## config.mk

```make
export PLATFORM = asap7
export DESIGN_NAME = jpeg_block_sequencer_flat
export DESIGN_NICKNAME = d
export VERILOG_FILES = /design/src/rtl/jpeg_block_sequencer_pkg.sv /design/src/rtl/jpeg_block_sequencer_if.sv /design/src/rtl/jpeg_block_sequencer_counter.sv /design/src/rtl/jpeg_block_sequencer.sv /design/src/flat_wrapper.sv
export SDC_FILE = /design/constraint.sdc
export NUM_CORES = 1
export LEC_CHECK = 0
export BUFFER_PORTS_ARGS = -buffer_cell BUFx2_ASAP7_75t_R
export CAP_MARGIN = 40
export CORE_MARGIN = 1
export CORE_UTILIZATION = 27
export CORNER = TC
export CTS_CLUSTER_DIAMETER = 8
export CTS_CLUSTER_SIZE = 12
export DETAILED_ROUTE_END_ITERATION = 12
export GPL_TIMING_DRIVEN = 0
export MAX_ROUTING_LAYER = M5
export PLACE_DENSITY_LB_ADDON = 0.1
export SLEW_MARGIN = 25
export SYNTH_ARGS = -nofsm -noshare
export SYNTH_HDL_FRONTEND = slang
export SYNTH_SLANG_ARGS = --single-unit
```

## constraint.sdc

```tcl
# times in ps, capacitances in fF
create_clock -name clock -period 370 [get_ports clock]
set_input_delay 74 -clock clock [delete_from_list [all_inputs] [get_ports clock]]
set_output_delay 74 -clock clock [all_outputs]
set_load 5 [all_outputs]
```

## src/rtl/jpeg_block_sequencer_pkg.sv

```systemverilog
// jpeg_seq_pkg: shared states, constants and sizing helpers for the block sequencer
package jpeg_seq_pkg;
    typedef enum logic [3:0] {
        IDLE, LOAD, DCT, DCT_WAIT, DCT_END, QUANT, ZIGZAG, HSTART, HWAIT, DONE
    } seq_state_t;
    localparam int NUM_ROWS          = 8;
    localparam int DEF_DCT_LATENCY   = 4;
    localparam int DEF_QUANT_LATENCY = 2;
    localparam int DEF_HUFF_TIMEOUT  = 256;
    function automatic int max3(input int a, input int b, input int c);
        int m;
        m = a > b ? a : b;
        return m > c ? m : c;
    endfunction
    function automatic int cnt_width(input int max_value);
        int w;
        w = 1;
        while ((1 << w) <= max_value) w = w + 1;
        return w;
    endfunction
endpackage

```

## src/rtl/jpeg_block_sequencer_if.sv

```systemverilog
// jpeg_block_sequencer_if: upstream handshake, Huffman status and encoder strobe bundle
interface jpeg_block_sequencer_if;
    logic       blk_valid;
    logic       blk_is_luma;
    logic       blk_ready;
    logic       abort;
    logic       huff_active;
    logic       input_enable;
    logic       dct_enable;
    logic       dct_end_enable;
    logic [7:0] matrix_row;
    logic       zigzag_input_enable;
    logic       zigag_enable;
    logic       Huffman_start;
    logic       is_luminance;
    logic       blk_done;
    logic       huff_timeout;
    logic       busy;
    modport master (
        output blk_valid, blk_is_luma, abort, huff_active,
        input  blk_ready, input_enable, dct_enable, dct_end_enable, matrix_row,
               zigzag_input_enable, zigag_enable, Huffman_start, is_luminance,
               blk_done, huff_timeout, busy
    );
    modport slave (
        input  blk_valid, blk_is_luma, abort, huff_active,
        output blk_ready, input_enable, dct_enable, dct_end_enable, matrix_row,
               zigzag_input_enable, zigag_enable, Huffman_start, is_luminance,
               blk_done, huff_timeout, busy
    );
endinterface

```

## src/rtl/jpeg_block_sequencer_counter.sv

```systemverilog
// seq_cycle_counter: loadable saturating down-counter with zero flag
module seq_cycle_counter #(
    parameter int WIDTH = 8
) (
    input  logic             clock,
    input  logic             reset_n,
    input  logic             load,
    input  logic [WIDTH-1:0] load_value,
    output logic [WIDTH-1:0] count,
    output logic             zero
);
    assign zero = count == '0;
    // load wins; otherwise count down and hold at zero
    always_ff @(posedge clock or negedge reset_n) begin
        if (!reset_n) count <= '0;
        else if (load) count <= load_value;
        else if (!zero) count <= count - 1'b1;
    end
endmodule

```

## src/rtl/jpeg_block_sequencer.sv

```systemverilog
// jpeg_block_sequencer: per-8x8-block strobe sequencer for the HW_JPEGenc datapath
module jpeg_block_sequencer
    import jpeg_seq_pkg::*;
#(
    parameter int DCT_LATENCY   = DEF_DCT_LATENCY,
    parameter int QUANT_LATENCY = DEF_QUANT_LATENCY,
    parameter int HUFF_TIMEOUT  = DEF_HUFF_TIMEOUT
) (
    input logic                   clock,
    input logic                   reset_n,
    jpeg_block_sequencer_if.slave bus
);
    localparam int CW = cnt_width(max3(DCT_LATENCY - 1, QUANT_LATENCY, HUFF_TIMEOUT - 1));
    seq_state_t    state, state_next;
    logic [CW-1:0] count, load_value;
    logic          zero, load, seen, accept, timed_out, row_end, zie_next;
    assign accept        = state == IDLE && bus.blk_valid && !bus.abort;
    assign row_end       = state == QUANT && zero;
    assign timed_out     = state == HWAIT && !seen && !bus.huff_active && zero && !bus.abort;
    assign bus.blk_ready = state == IDLE;
    assign bus.busy      = state != IDLE;
    seq_cycle_counter #(.WIDTH(CW)) u_cnt (
        .clock      (clock),
        .reset_n    (reset_n),
        .load       (load),
        .load_value (load_value),
        .count      (count),
        .zero       (zero)
    );
    // state register
    always_ff @(posedge clock or negedge reset_n) begin
        if (!reset_n) state <= IDLE;
        else state <= state_next;
    end
    // next state, counter reload and the look-ahead for the per-row zigzag write strobe
    always_comb begin
        state_next = state;
        unique case (state)
            IDLE:     state_next = accept ? LOAD : IDLE;
            LOAD:     state_next = DCT;
            DCT:      state_next = DCT_WAIT;
            DCT_WAIT: state_next = zero ? DCT_END : DCT_WAIT;
            DCT_END:  state_next = QUANT;
            QUANT:    state_next = (row_end && bus.matrix_row == 8'(NUM_ROWS - 1)) ? ZIGZAG : QUANT;
            ZIGZAG:   state_next = HSTART;
            HSTART:   state_next = HWAIT;
            HWAIT:    state_next = (!bus.huff_active && (seen || zero)) ? DONE : HWAIT;
            DONE:     state_next = IDLE;
            default:  state_next = IDLE;
        endcase
        if (bus.abort) state_next = IDLE;
        load       = state == DCT || state == HSTART || (state_next == QUANT && (state != QUANT || zero));
        load_value = state == DCT ? CW'(DCT_LATENCY - 1) : state == HSTART ? CW'(HUFF_TIMEOUT - 1) : CW'(QUANT_LATENCY);
        zie_next   = state_next == QUANT && (load ? QUANT_LATENCY == 0 : count == CW'(1));
    end
    // registered strobes decoded from the upcoming state so they line up with it
    always_ff @(posedge clock or negedge reset_n) begin
        if (!reset_n) begin
            bus.input_enable        <= 1'b0;
            bus.dct_enable          <= 1'b0;
            bus.dct_end_enable      <= 1'b0;
            bus.zigzag_input_enable <= 1'b0;
            bus.zigag_enable        <= 1'b0;
            bus.Huffman_start       <= 1'b0;
            bus.blk_done            <= 1'b0;
            bus.matrix_row          <= 8'd0;
            bus.is_luminance        <= 1'b0;
            bus.huff_timeout        <= 1'b0;
            seen                    <= 1'b0;
        end else begin
            bus.input_enable        <= state_next == LOAD;
            bus.dct_enable          <= state_next == DCT;
            bus.dct_end_enable      <= state_next == DCT_END;
            bus.zigzag_input_enable <= zie_next;
            bus.zigag_enable        <= state_next == ZIGZAG;
            bus.Huffman_start       <= state_next == HSTART;
            bus.blk_done            <= state_next == DONE;
            bus.matrix_row          <= state_next != QUANT ? 8'd0 : row_end ? bus.matrix_row + 8'd1 : bus.matrix_row;
            bus.is_luminance        <= accept ? bus.blk_is_luma : bus.is_luminance;
            bus.huff_timeout        <= accept ? 1'b0 : (bus.huff_timeout || timed_out);
            seen                    <= state == HSTART ? bus.huff_active : (state == HWAIT && (seen || bus.huff_active));
        end
    end
endmodule
```

## src/flat_wrapper.sv

```systemverilog
// flat-port wrapper written by rule: the top's interface ports become plain ports
module jpeg_block_sequencer_flat import jpeg_seq_pkg::*;
#(
    parameter int DCT_LATENCY   = DEF_DCT_LATENCY,
    parameter int QUANT_LATENCY = DEF_QUANT_LATENCY,
    parameter int HUFF_TIMEOUT  = DEF_HUFF_TIMEOUT
)
  (clock, reset_n, bus_blk_valid, bus_blk_is_luma, bus_abort, bus_huff_active, bus_blk_ready, bus_input_enable, bus_dct_enable, bus_dct_end_enable, bus_matrix_row, bus_zigzag_input_enable, bus_zigag_enable, bus_Huffman_start, bus_is_luminance, bus_blk_done, bus_huff_timeout, bus_busy);
  jpeg_block_sequencer_if bus_i ();
  input logic clock;
  input logic reset_n;
  input wire logic [$bits(bus_i.blk_valid)-1:0] bus_blk_valid;
  input wire logic [$bits(bus_i.blk_is_luma)-1:0] bus_blk_is_luma;
  input wire logic [$bits(bus_i.abort)-1:0] bus_abort;
  input wire logic [$bits(bus_i.huff_active)-1:0] bus_huff_active;
  output wire logic [$bits(bus_i.blk_ready)-1:0] bus_blk_ready;
  output wire logic [$bits(bus_i.input_enable)-1:0] bus_input_enable;
  output wire logic [$bits(bus_i.dct_enable)-1:0] bus_dct_enable;
  output wire logic [$bits(bus_i.dct_end_enable)-1:0] bus_dct_end_enable;
  output wire logic [$bits(bus_i.matrix_row)-1:0] bus_matrix_row;
  output wire logic [$bits(bus_i.zigzag_input_enable)-1:0] bus_zigzag_input_enable;
  output wire logic [$bits(bus_i.zigag_enable)-1:0] bus_zigag_enable;
  output wire logic [$bits(bus_i.Huffman_start)-1:0] bus_Huffman_start;
  output wire logic [$bits(bus_i.is_luminance)-1:0] bus_is_luminance;
  output wire logic [$bits(bus_i.blk_done)-1:0] bus_blk_done;
  output wire logic [$bits(bus_i.huff_timeout)-1:0] bus_huff_timeout;
  output wire logic [$bits(bus_i.busy)-1:0] bus_busy;
  assign bus_i.blk_valid = bus_blk_valid;
  assign bus_i.blk_is_luma = bus_blk_is_luma;
  assign bus_i.abort = bus_abort;
  assign bus_i.huff_active = bus_huff_active;
  assign bus_blk_ready = bus_i.blk_ready;
  assign bus_input_enable = bus_i.input_enable;
  assign bus_dct_enable = bus_i.dct_enable;
  assign bus_dct_end_enable = bus_i.dct_end_enable;
  assign bus_matrix_row = bus_i.matrix_row;
  assign bus_zigzag_input_enable = bus_i.zigzag_input_enable;
  assign bus_zigag_enable = bus_i.zigag_enable;
  assign bus_Huffman_start = bus_i.Huffman_start;
  assign bus_is_luminance = bus_i.is_luminance;
  assign bus_blk_done = bus_i.blk_done;
  assign bus_huff_timeout = bus_i.huff_timeout;
  assign bus_busy = bus_i.busy;
  jpeg_block_sequencer #(.DCT_LATENCY(DCT_LATENCY), .QUANT_LATENCY(QUANT_LATENCY), .HUFF_TIMEOUT(HUFF_TIMEOUT)) u_core (.clock(clock), .reset_n(reset_n), .bus(bus_i));
endmodule
```

---- Yosys cells after proc, flatten, opt, wreduce, memory -nomap -nowiden ----
Index checks and enable logic that the tools add are counted.
cells by class
  bitwise operators ....................... 0
  divide/modulo/power cells ............... 0
  mux-type cells .......................... 15
  $add $sub $neg .......................... 2
  order comparisons ....................... 0
  shift operators ......................... 0
  reduce and logical (&&, ||, !) cells .... 25
  multiply operators ...................... 0
  eq/ne operators ......................... 20
operator list
  kind                   count
  $mux W8                6
  $pmux W4 S9            1
  $eq A4 B3 Y1 const B   8
  $eq A4 B2 Y1 const B   3
  $logic_and A1 B1 Y1    12
  $add A8 B1 Y8 const B  1
  $eq A4 B1 Y1 const B   2
  $eq A4 B4 Y1 const B   2
  $eq A8 B1 Y1 const B   1
  $eq A8 B3 Y1 const B   1
  $logic_not A8 Y1       1
  $ne A4 B3 Y1 const B   2
  $sub A8 B1 Y8 const B  1
  $logic_or A1 B1 Y1     6
  $mux W1                5
  $logic_not A4 Y1       1
  $mux W4                1
  $reduce_bool A4 Y1     1
  $logic_not A1 Y1       3
  $mux W3                1
  $mux W2                1
  $ne A2 B1 Y1 const B   1
  $reduce_bool A2 Y1     1
storage, ports and cells
  memories kept ........................... 0
  output and inout port bits .............. 19
  input port bits ......................... 6
  latch bits .............................. 0
  logic and storage cells ................. 75
  register bits ........................... 30
  memory bits (read-only) ................. 0
  bits in writable memories ............... 0

---- Depth between registers and ports, before layout ----
Gate-level depths: netlist of run 1.
  word-level depth ........................ 11
  gate-level depth with buffers ........... 9
  gate-level depth less buffers ........... 6

---- By module ----
From an unflattened synthesis of run 1, not the netlist that was laid out.
second synthesis, totals
  cell total of the unflattened synthesis .. 189
  area total of the unflattened synthesis .. 25.500 um^2
by module, submodules not included
  module                instances  sequential area each (um^2)  area each (um^2)  cells an instance
  jpeg_block_sequencer  1          8.340                        17.992            133
  seq_cycle_counter     1          3.033                        7.509             56

---- Worst setup path before layout of run 1 ----
No wires, ideal clock.
  path kind ............................... reg2reg
  from .................................... register u_core.u_cnt.count[1]
  to ...................................... register u_core.bus.matrix_row[7] (netlist name)
  cell stages (with the launch flop) ...... 7
  library setup time ...................... 18.7 ps
  path slack .............................. 38.8 ps
  arrival ................................. 312.5 ps
  buffers on the path ..................... 0
  cells stage by stage .................... DFFASRHQNx1 > AND4x2 > NAND2x1 > OR5x1 > OR5x1 > XNOR2x2 > AND2x2
between the ends
  longest elaborated chain between the ends .. 8
RTL lines
  element                                                    line                                                    RTL
  start, declared                                            jpeg_block_sequencer_counter.sv:9                       output logic [WIDTH-1:0] count,
  start signal, assigned                                     jpeg_block_sequencer_counter.sv:16                      else if (load) count <= load_value;
  start signal, assigned                                     jpeg_block_sequencer_counter.sv:17                      else if (!zero) count <= count - 1'b1;
  $logic_not A8 Y1 *                                         jpeg_block_sequencer_counter.sv:12                      assign zero = count == '0;
  $logic_or A1 B1 Y1 or $logic_and A1 B1 Y1 (tied branches)  jpeg_block_sequencer.sv:47, jpeg_block_sequencer.sv:18
  $logic_and A1 B1 Y1 (on tied branches)                     jpeg_block_sequencer.sv:47, jpeg_block_sequencer.sv:44
  $mux W1 or $mux W2 (tied branches)                         jpeg_block_sequencer.sv:47, jpeg_block_sequencer.sv:44
  $pmux W4 S9                                                jpeg_block_sequencer.sv:38                              unique case (state)
  $mux W4                                                    jpeg_block_sequencer.sv:51                              if (bus.abort) state_next = IDLE;
  $ne A4 B3 Y1                                               jpeg_block_sequencer.sv:78                              bus.matrix_row <= state_next != QUANT ? 8'd0 : row_end ? bus.matrix_row + 8'd1 : bus.matrix_row;
  $mux W8 or $reduce_bool A2 Y1 (tied branches)              n/a
Every way passes the cells marked *; elsewhere a longest branch is shown, timed or not.
A chain may end at the register's enable or synchronous reset.

---- Final worst setup path of run 1 ----
  from .................................... register u_core.u_cnt.count[1]
  to ...................................... register u_core.bus.matrix_row[7] (netlist name)
between the ends
  longest elaborated chain between the ends .. 8
RTL lines
  element                                                    line
  $logic_not A8 Y1 *                                         jpeg_block_sequencer_counter.sv:12
  $logic_or A1 B1 Y1 or $logic_and A1 B1 Y1 (tied branches)  jpeg_block_sequencer.sv:47, jpeg_block_sequencer.sv:18
  $logic_and A1 B1 Y1 (on tied branches)                     jpeg_block_sequencer.sv:47, jpeg_block_sequencer.sv:44
  $mux W1 or $mux W2 (tied branches)                         jpeg_block_sequencer.sv:47, jpeg_block_sequencer.sv:44
  $pmux W4 S9                                                jpeg_block_sequencer.sv:38
  $mux W4                                                    jpeg_block_sequencer.sv:51
  $ne A4 B3 Y1                                               jpeg_block_sequencer.sv:78
  $mux W8 or $reduce_bool A2 Y1 (tied branches)              n/a
Marks and branches as above.

==> flow_summary.json, run 1 <==
{
  "status": "complete, no violations",
  "grt_pass1_wl_um": 746,
  "final_util_pct": 34.6,
  "clock_skew_ps": 4.64,
  "io_pins": 25,
  "drt_drc_violations_left": 0,
  "cp_slowest_cell": "DFFASRHQNx1",
  "synth.distinct_cells": 31,
  "area_delta_synth_final_pct": 24.2,
  "ys_seq_area_share_pct": 47.4,
  "tightest_slew_ps": 140,
  "finalWorstPathRequiredPeriod_ps": 357,
  "die-area_um2": 131,
  "grt_max_degree": 31,
  "yosys-top-cells-area": "DFFASRHQNx1 (47%), AND3x1 (5.1%), INVx1 (4.7%), NAND2x1 (3.6%), AO32x1 (3.4%)",
  "end_kind": "flip-flop",
  "h-tree-depth": 2,
  "grt_use_total_pct": 5.74,
  "setup_violations": 0,
  "cts_tree": "done",
  "grt_pass1_vias": 1597,
  "slew_violations": 0,
  "setup_slack_ps": 12.5,
  "antenna_cells": 0,
  "hold_class": "input pin to flip-flop",
  "via_per_inst": 5.73,
  "vias": 1697,
  "crit_path_max_incr_delay_ps": 84,
  "path_class": "flip-flop to flip-flop",
  "fillers": 448,
  "cts_root_buf": "BUFx2",
  "critPathMaxFanout": 10,
  "dp_cells": 288,
  "coreArea_um2": 86.3,
  "clk_latency_ps": 51,
  "critPathLaunchType": "flip-flop",
  "die_h_um": 11.4,
  "multi_input_area_um2": 10.8,
  "yosys_most_used_dff": "DFFASRHQNx1",
  "drt_wl_total_um": 461,
  "design_area_um2": 29.8,
  "rsz0062_at_grt": "no",
  "slew_headroom_pct": 56.2,
  "drt_iter0_markers": 51,
  "detail-route-antenna-nets": 0,
  "period_share_pct": 96.6,
  "yosysTopAreaCell": "DFFASRHQNx1",
  "instances_no_fill": 296,
  "grt-ovfl-total": 0,
  "ys_warn_count": 1,
  "crit_top_cell": "OR5x1",
  "hold_viol": 0,
  "dpl.hpwl_um": 334,
  "synthTopCellsByCount": "DFFASRHQNx1 (30), INVx1 (26), AND3x1 (14)",
  "synth_top_area_share_pct": 47.4,
  "gp_congestion": 0.537,
  "postCtsSetupRepairBufs": 0,
  "layout-drive-gt1-share_pct": 30.7,
  "port_buffers": 24,
  "cts_buffer_depth": 2,
  "power_density_nw_per_um2": 8980,
  "path_buf_inv": 0,
  "leakagePower_uw": 0.0205,
  "yosysMostFrequentCell": "DFFASRHQNx1",
  "async_reset_ff_share_pct": 100,
  "cpLargestDelayFamily": "simple AND/OR/NAND/NOR gates",
  "syn-cell-area_um2": 24.0,
  "cts_resized": 0,
  "layout.nets": 233,
  "crit_arrival_ps": 396,
  "timing.fmax_ghz": 2.80,
  "die_w_um": 11.4,
  "cts_sinks": 30,
  "top_regs": "u_core.bus.matrix_row (8), u_core.u_cnt.count (8), u_core.state (4)",
  "cp_data_required_time_ps": 409,
  "ys_ff_latch": 30,
  "rows": 34,
  "ir_drop_v": 0.00244,
  "numCtsBuffers": 5,
  "tns_ps": 0,
  "dr.pass1.iters": 3,
  "hold_buffers": 0,
  "seq_area_um2": 11.4,
  "syn_area_per_cell_um2": 0.144,
  "routedWlPerCell_um": 1.56,
  "cp_cell_sequence": "AND4x2 -> NAND2x1 -> OR5x1 -> OR5x1 -> XNOR2x2 -> AND2x2",
  "clkTransAtPathRegs_ps": 31,
  "start_util_pct": 27.8,
  "netlist_instances": 167,
  "maxCapViolCount": 0,
  "post-place-ws_ps": 16.4,
  "placed_area_um2": 29.0
}
-- per-stage QoR --
stage | hold slack [ps] | total power (µW)
5_1_grt | 36.7 | 279
6_report | 40.5 | 268
3_5_place_dp | 58.0 | 201
4_1_cts | 38.8 | 270
2_1_floorplan | 52.8 | 186
3_3_place_gp | 57.7 | 201
-- worst register-to-register path, stage by stage, from the launching register on --
cell and delay [ps]:
DFFASRHQNx1 84, AND4x2 59, NAND2x1 37, OR5x1 64, OR5x1 52, XNOR2x2 31
AND2x2 19
-- cell families (layout without fill, tap and decap cells) --
kind of cell	count (synthesis)	count (layout)	share of synthesized area, %
AO/OA/AOI/OAI	28	28	13.6
XOR/XNOR	5	5	3.34
buffers and inverters	34	66	7.41
flip-flops	30	30	47.4
other	1	30	0.182
AND/OR/NAND/NOR	69	69	28.1
-- power breakdown --
group          leakage, µW  internal [µW]  total, µW  switching, µW
logic               0.0150           51.5       98.0           46.5
clock network     0.000955           36.6       70.0           33.4
registers          0.00449           84.1       99.9           15.8
total               0.0205            172        268           95.7
-- cell type report --
cell class              count  area share, %
clock buffers               8           2.74
flip-flops and latches     30           38.1
well taps                  68           6.65
inverters                  27           4.01
tie cells                  30           4.40
repair buffers             24           5.87
plain buffers               7           1.96
multi-input cells         102           36.3
-- layer usage --
metal  up-vias  track usage [%]  share of wire, %  routed length [µm]
M7           -                -                 0                   0
M1         667                -                 -                   -
M5           0             1.46               2.8                  13
M2         954             10.2                46                 213
M6           0                -                 0                   0
M3          57             8.44                47                 217
M4          19             1.47               3.5                  16
-- path summary, 6_finish.rpt --
path	startpoint	endpoint	slack, ps	depth (start not counted)
min	bus_blk_is_luma	u_core.bus.is_luminance	40	2
min reg2reg	u_core.bus.huff_timeout	u_core.bus.huff_timeout	56	1
max	u_core.u_cnt.count[1]	u_core.bus.matrix_row[7]	13	6
min in group asynchronous	reset_n	u_core.bus.is_luminance	43	1
max in group asynchronous	reset_n	u_core.bus.zigzag_input_enable	296	1
max reg2reg	u_core.u_cnt.count[1]	u_core.bus.matrix_row[7]	13	6
-- layout by cell type (no fill, tap or decap), drive strengths merged, types with 7 or more instances in the layout --
master / instances
BUF: 39
TIEHI: 30
AND2: 8
INV: 27
NOR2: 9
AO32: 7
AND4: 7
AOI21: 7
AND3: 14
DFFASRHQN: 30
NAND2: 10
No activity file was read; power rests on OpenSTA's default activity.
==> inputs of run 2 (changes only) <==
--- a/config.mk
+++ b/config.mk
@@ -5,6 +5,7 @@
 export SDC_FILE = /design/constraint.sdc
 export NUM_CORES = 1
 export LEC_CHECK = 0
+export ABC_AREA = 1
 export BUFFER_PORTS_ARGS = -buffer_cell BUFx2_ASAP7_75t_R
 export CAP_MARGIN = 40
 export CORE_MARGIN = 1
@@ -16,6 +17,7 @@
 export GPL_TIMING_DRIVEN = 0
 export MAX_ROUTING_LAYER = M5
 export PLACE_DENSITY_LB_ADDON = 0.1
+export REMOVE_ABC_BUFFERS = 1
 export SLEW_MARGIN = 25
 export SYNTH_ARGS = -nofsm -noshare
 export SYNTH_HDL_FRONTEND = slang
==> flow_summary.json, run 2 <==
{
  "reg2regPathDepth": 12,
  "die_w_um": 11.9,
  "port_buffers": 24,
  "design_area_um2": 33.5,
  "vias": 1654,
  "final_common_cell": "INVx1",
  "synth.distinct_cells": 30,
  "maxCapViolCount": 0,
  "cts_sinks": 30,
  "die-area_um2": 141,
  "yosys-top-cells-area": "DFFASRHQNx1 (43%), NOR2x1 (7.6%), AOI21x1 (7.5%), NAND2x1 (7.3%), NOR2x2 (6.1%)",
  "status": "complete, no violations",
  "gp_congestion": 0.505,
  "top_regs": "u_core.bus.matrix_row (8), u_core.u_cnt.count (8), u_core.state (4)",
  "end_kind": "flip-flop",
  "grt-ovfl-total": 0,
  "slew_violations": 0,
  "clk_latency_ps": 51,
  "dpl.hpwl_um": 340,
  "antenna_cells": 0,
  "netlist_instances": 188,
  "via_per_inst": 4.95,
  "power_density_nw_per_um2": 9510,
  "syn_area_per_cell_um2": 0.140,
  "routedWlPerCell_um": 1.37,
  "hold_viol": 0,
  "yosys_most_used_dff": "DFFASRHQNx1",
  "period_share_pct": 94.4,
  "clock_skew_ps": 4.90,
  "dr.pass1.iters": 2,
  "path_class": "flip-flop to flip-flop",
  "cp_data_required_time_ps": 404,
  "grt_max_degree": 31,
  "yosysMostFrequentCell": "INVx1",
  "drt_drc_violations_left": 0,
  "synth_top_area_share_pct": 43.1,
  "async_reset_ff_share_pct": 100,
  "ys_seq_area_share_pct": 43.1,
  "fillers": 517,
  "grt_pass1_vias": 1696,
  "h-tree-depth": 2,
  "hold_depth": 2,
  "grt_use_total_pct": 5.68,
  "tightest_slew_ps": 135,
  "ys_warn_count": 1,
  "start_util_pct": 27.6,
  "slew_headroom_pct": 57.9,
  "mostFrequentLayoutCells": "INVx1 (33), DFFASRHQNx1 (30), TIEHIx1 (30)",
  "placed_area_um2": 31.4,
  "die_h_um": 11.9,
  "finalWorstPathRequiredPeriod_ps": 349,
  "cts_tree": "done",
  "layout-drive-gt1-share_pct": 32.8,
  "ys_ff_latch": 30,
  "clkTransAtPathRegs_ps": 31,
  "critPathLaunchType": "flip-flop",
  "cts_resized": 0,
  "ir_drop_v": 0.00230,
  "rows": 36,
  "critPathMaxFanout": 6,
  "dp_cells": 312,
  "detail-route-antenna-nets": 0,
  "drt_iter0_markers": 32,
  "yosysTopAreaCell": "DFFASRHQNx1",
  "numCtsBuffers": 5,
  "leakagePower_uw": 0.0248,
  "setup_violations": 0,
  "hold_class": "input pin to flip-flop",
  "p_total_uw": 319,
  "timing.fmax_ghz": 2.86,
  "instances_no_fill": 334,
  "layout.nets": 267,
  "coreArea_um2": 95.5,
  "io_pins": 25,
  "syn-cell-area_um2": 26.4,
  "crit_arrival_ps": 383,
  "cts_root_buf": "BUFx2",
  "hold_ws_ps": 38.7,
  "grt_pass1_wl_um": 772,
  "drt_wl_total_um": 457,
  "rsz0062_at_grt": "no",
  "cts_buffer_depth": 2,
  "area_delta_synth_final_pct": 27.1,
  "synthTopCellsByCount": "INVx1 (33), DFFASRHQNx1 (30), NOR2x1 (23)"
}
-- run 2: cell types whose count changed after synthesis, sizes merged, moves of 5 or more --
cell   previous run  this run
AOI21             7        17
AND4              7         2
XOR2              0         5
NAND2            10        27
INV              27        36
OR5               5         0
BUF               7         1
AO32              7         0
AND3             14         9
NOR2              9        34
-- run 2: power by group --
part	switching, µW	internal [µW]	total [µW]
Clock	35.4	35.3	70.7
Combinational	81.5	67.4	149
Sequential	14.2	85.1	99.4
-- run 2: area by class of cell --
type,instances,area (µm²),share of cell area (%)
inverters,36,1.71,5.08
tie cells,30,1.31,3.91
clock inverters,1,0.0875,0.261
clock buffers,7,0.744,2.22
multi-input cells,120,13.2,39.3
well taps,72,2.10,6.26
flip-flops and latches,30,11.4,33.9
repair buffers,38,3.03,9.04
-- run 2: cell families after synthesis --
kind of cell / share of synthesized area [%]
simple gates: 34.6
buf+inv: 6.79
flops: 43.1
compound gates: 10.5
xor+xnor: 4.86
other cells: 0.166
-- run 2: critical path, cell delays in order (launching register included) --
cell and delay, ps:
DFFASRHQNx1 75, NAND2x2 24, NOR2x2 25, NAND2x2 28, INVx5 16, OAI21x1 15, NOR2x1 21, NAND2x2 20
NOR2x2 17, AOI21x1 30, BUFx6f 28, AOI21x1 14, NOR2x2 13
-- run 2: path summary, 6_finish.rpt --
kind                                          from                        to  slack, ps
setup / recovery             u_core.u_cnt.count[1]     u_core.u_cnt.count[4]         21
hold / removal                     bus_blk_is_luma   u_core.bus.is_luminance         39
setup reg to reg             u_core.u_cnt.count[1]     u_core.u_cnt.count[4]         21
hold reg to reg            u_core.bus.huff_timeout   u_core.bus.huff_timeout         57
max in group asynchronous                  reset_n  u_core.bus.matrix_row[6]        298
min in group asynchronous                  reset_n     u_core.u_cnt.count[7]         40
-- run 2: routing by layer --
layer	vias to the layer above	track usage, %	wire, µm
M7	-	-	0
M4	14	1.50	27
M1	690	-	-
M2	903	10.5	208
M5	0	1.08	11
M6	0	-	0
M3	47	8.31	209
-- run 2: through the flow --
step	util [%]	setup TNS (ps)	setup slack, ps
2_1_floorplan	-	0	8.71
3_3_place_gp	32.9	-203	-27.2
3_5_place_dp	32.9	-214	-28.4
4_1_cts	34.8	0	0.798
5_1_grt	35.1	0	2.76
6_report	35.1	0	20.8
-- run 2: repair_timing --
action,4_1_cts,5_1_grt
gates cloned,0,0
pin swaps,1,2
setup buffers,10,4
hold buffers,0,0
setup endpoints to repair,8,7
==> inputs of run 3 (changes only) <==
--- a/config.mk
+++ b/config.mk
@@ -8,6 +8,8 @@
 export ABC_AREA = 1
 export BUFFER_PORTS_ARGS = -buffer_cell BUFx2_ASAP7_75t_R
 export CAP_MARGIN = 40
+export CELL_PAD_IN_SITES_DETAIL_PLACEMENT = 0
+export CELL_PAD_IN_SITES_GLOBAL_PLACEMENT = 1
 export CORE_MARGIN = 1
 export CORE_UTILIZATION = 27
 export CORNER = TC
==> flow_summary.json, run 3 (synthesis results as in run 2) <==
{
  "dpl.hpwl_um": 345,
  "grt_pass1_wl_um": 784,
  "r2r-start": "u_core.u_cnt.count[4]",
  "antenna_cells": 0,
  "hold_class": "input pin to flip-flop",
  "reg2regPathDepth": 12,
  "via_per_inst": 4.89,
  "tightest_slew_ps": 140,
  "leakagePower_uw": 0.0255,
  "placed_area_um2": 31.4,
  "rows": 36,
  "cp_data_required_time_ps": 403,
  "io_pins": 25,
  "hold_depth": 2,
  "clock_skew_ps": 6.07,
  "finalWorstPathRequiredPeriod_ps": 350,
  "hold-path-endpoint": "u_core.bus.is_luminance",
  "cts_buffer_depth": 2,
  "drt_iter0_markers": 9,
  "drt_wl_total_um": 467,
  "dp_cells": 312,
  "port_buffers": 24,
  "layout-drive-gt1-share_pct": 33.8,
  "cts_sinks": 30,
  "grt-ovfl-total": 0,
  "die_w_um": 11.9,
  "reg2reg_to": "u_core.u_cnt.count[7]",
  "cts_root_buf": "BUFx2",
  "start_util_pct": 27.6,
  "final_common_cell": "INVx1",
  "instances_no_fill": 338,
  "cts_tree": "done",
  "area_delta_synth_final_pct": 28.4,
  "slew_violations": 0,
  "coreArea_um2": 95.5,
  "grt_use_total_pct": 5.90,
  "hold_buffers": 0,
  "grt_max_degree": 31,
  "numCtsBuffers": 5,
  "reg2reg_slack_ps": 20,
  "hold_viol": 0,
  "dr.pass1.iters": 2,
  "mostFrequentLayoutCells": "INVx1 (33), DFFASRHQNx1 (30), TIEHIx1 (30)",
  "path_class": "flip-flop to flip-flop",
  "crit_arrival_ps": 384,
  "top_regs": "u_core.bus.matrix_row (8), u_core.u_cnt.count (8), u_core.state (4)",
  "clkTransAtPathRegs_ps": 35,
  "detail-route-antenna-nets": 0,
  "maxCapViolCount": 0,
  "ir_drop_v": 0.00292,
  "die_h_um": 11.9,
  "clk_latency_ps": 53,
  "die-area_um2": 141,
  "status": "complete, no violations",
  "design_area_um2": 33.9,
  "slew_headroom_pct": 56.3,
  "vias": 1654,
  "grt_pass1_vias": 1671,
  "gp_congestion": 0.520,
  "period_share_pct": 94.7,
  "routedWlPerCell_um": 1.38,
  "h-tree-depth": 2,
  "power_density_nw_per_um2": 9590,
  "end_kind": "flip-flop",
  "min_from": "bus_blk_is_luma",
  "rsz0062_at_grt": "no",
  "critPathLaunchType": "flip-flop",
  "layout.nets": 271,
  "setup_violations": 0,
  "timing.fmax_ghz": 2.85,
  "critPathMaxFanout": 5,
  "drt_drc_violations_left": 0
}
## run 3: layout make-up
cell class              count  area [µm²]
clock buffers               7       0.773
clock inverters             1      0.0729
fillers                   516        61.6
inverters                  36        1.71
multi-input cells         120        13.2
flip-flops and latches     30        11.4
well taps                  72        2.10
tie cells                  30        1.31
repair buffers             42        3.38
## run 3: what timing repair did
item                                    4_1_cts  5_1_grt
resized for setup                             0        0
pin swaps                                     1        3
setup buffers                                 9        9
endpoints found under the setup margin        8        7
## run 3: stage by stage
stage	hold slack, ps	worst slack (ps)	power [µW]	TNS, ps	utilization [%]
after global placement	58.8	-27.6	241	-206	32.9
after detailed placement	59.4	-27.9	241	-210	32.9
after CTS	33.9	2.61	323	0	34.7
final	34.7	19.7	325	0	35.5
after floorplan	52.8	8.71	225	0	-
after global routing	29.2	2.99	341	0	35.5
## run 3: worst max-delay path by stage
stage,startpoint,end,slack (ps)
after global routing,u_core.u_cnt.count[4],u_core.u_cnt.count[7],3
after detailed placement,u_core.u_cnt.count[0],u_core.u_cnt.count[5],-28
final,u_core.u_cnt.count[4],u_core.u_cnt.count[7],20
after CTS,u_core.u_cnt.count[2],u_core.u_cnt.count[4],3
after floorplan,u_core.u_cnt.count[0],u_core.u_cnt.count[2],9
after global placement,u_core.u_cnt.count[0],u_core.u_cnt.count[4],-28
## run 3: metal layers
| layer | wire, µm | GRT usage [%] |
|---|---|---|
| M7 | 0 | - |
| M5 | 11 | 1.23 |
| M2 | 202 | 10.1 |
| M3 | 228 | 8.98 |
| M6 | 0 | - |
| M4 | 25 | 1.82 |
## run 3: worst max-delay path, cell delays in order, from the launching register on
cell         delay [ps]
DFFASRHQNx1          79
NAND2x1              28
NOR2x2               24
NAND2x2              26
INVx5                15
OAI21x1              15
NOR2x1               21
NAND2x2              20
NOR2x2               15
AOI21x1              29
BUFx6f               27
AOI21x1              14
NOR2x2               12
## run 3: report_power, final
group,leakage [µW],total [µW],internal (µW),switching [µW]
clock network,0.00103,73.4,37.4,36.0
registers,0.00450,99.6,85.1,14.4
logic,0.0200,152,70.5,81.8
total,0.0255,325,193,132
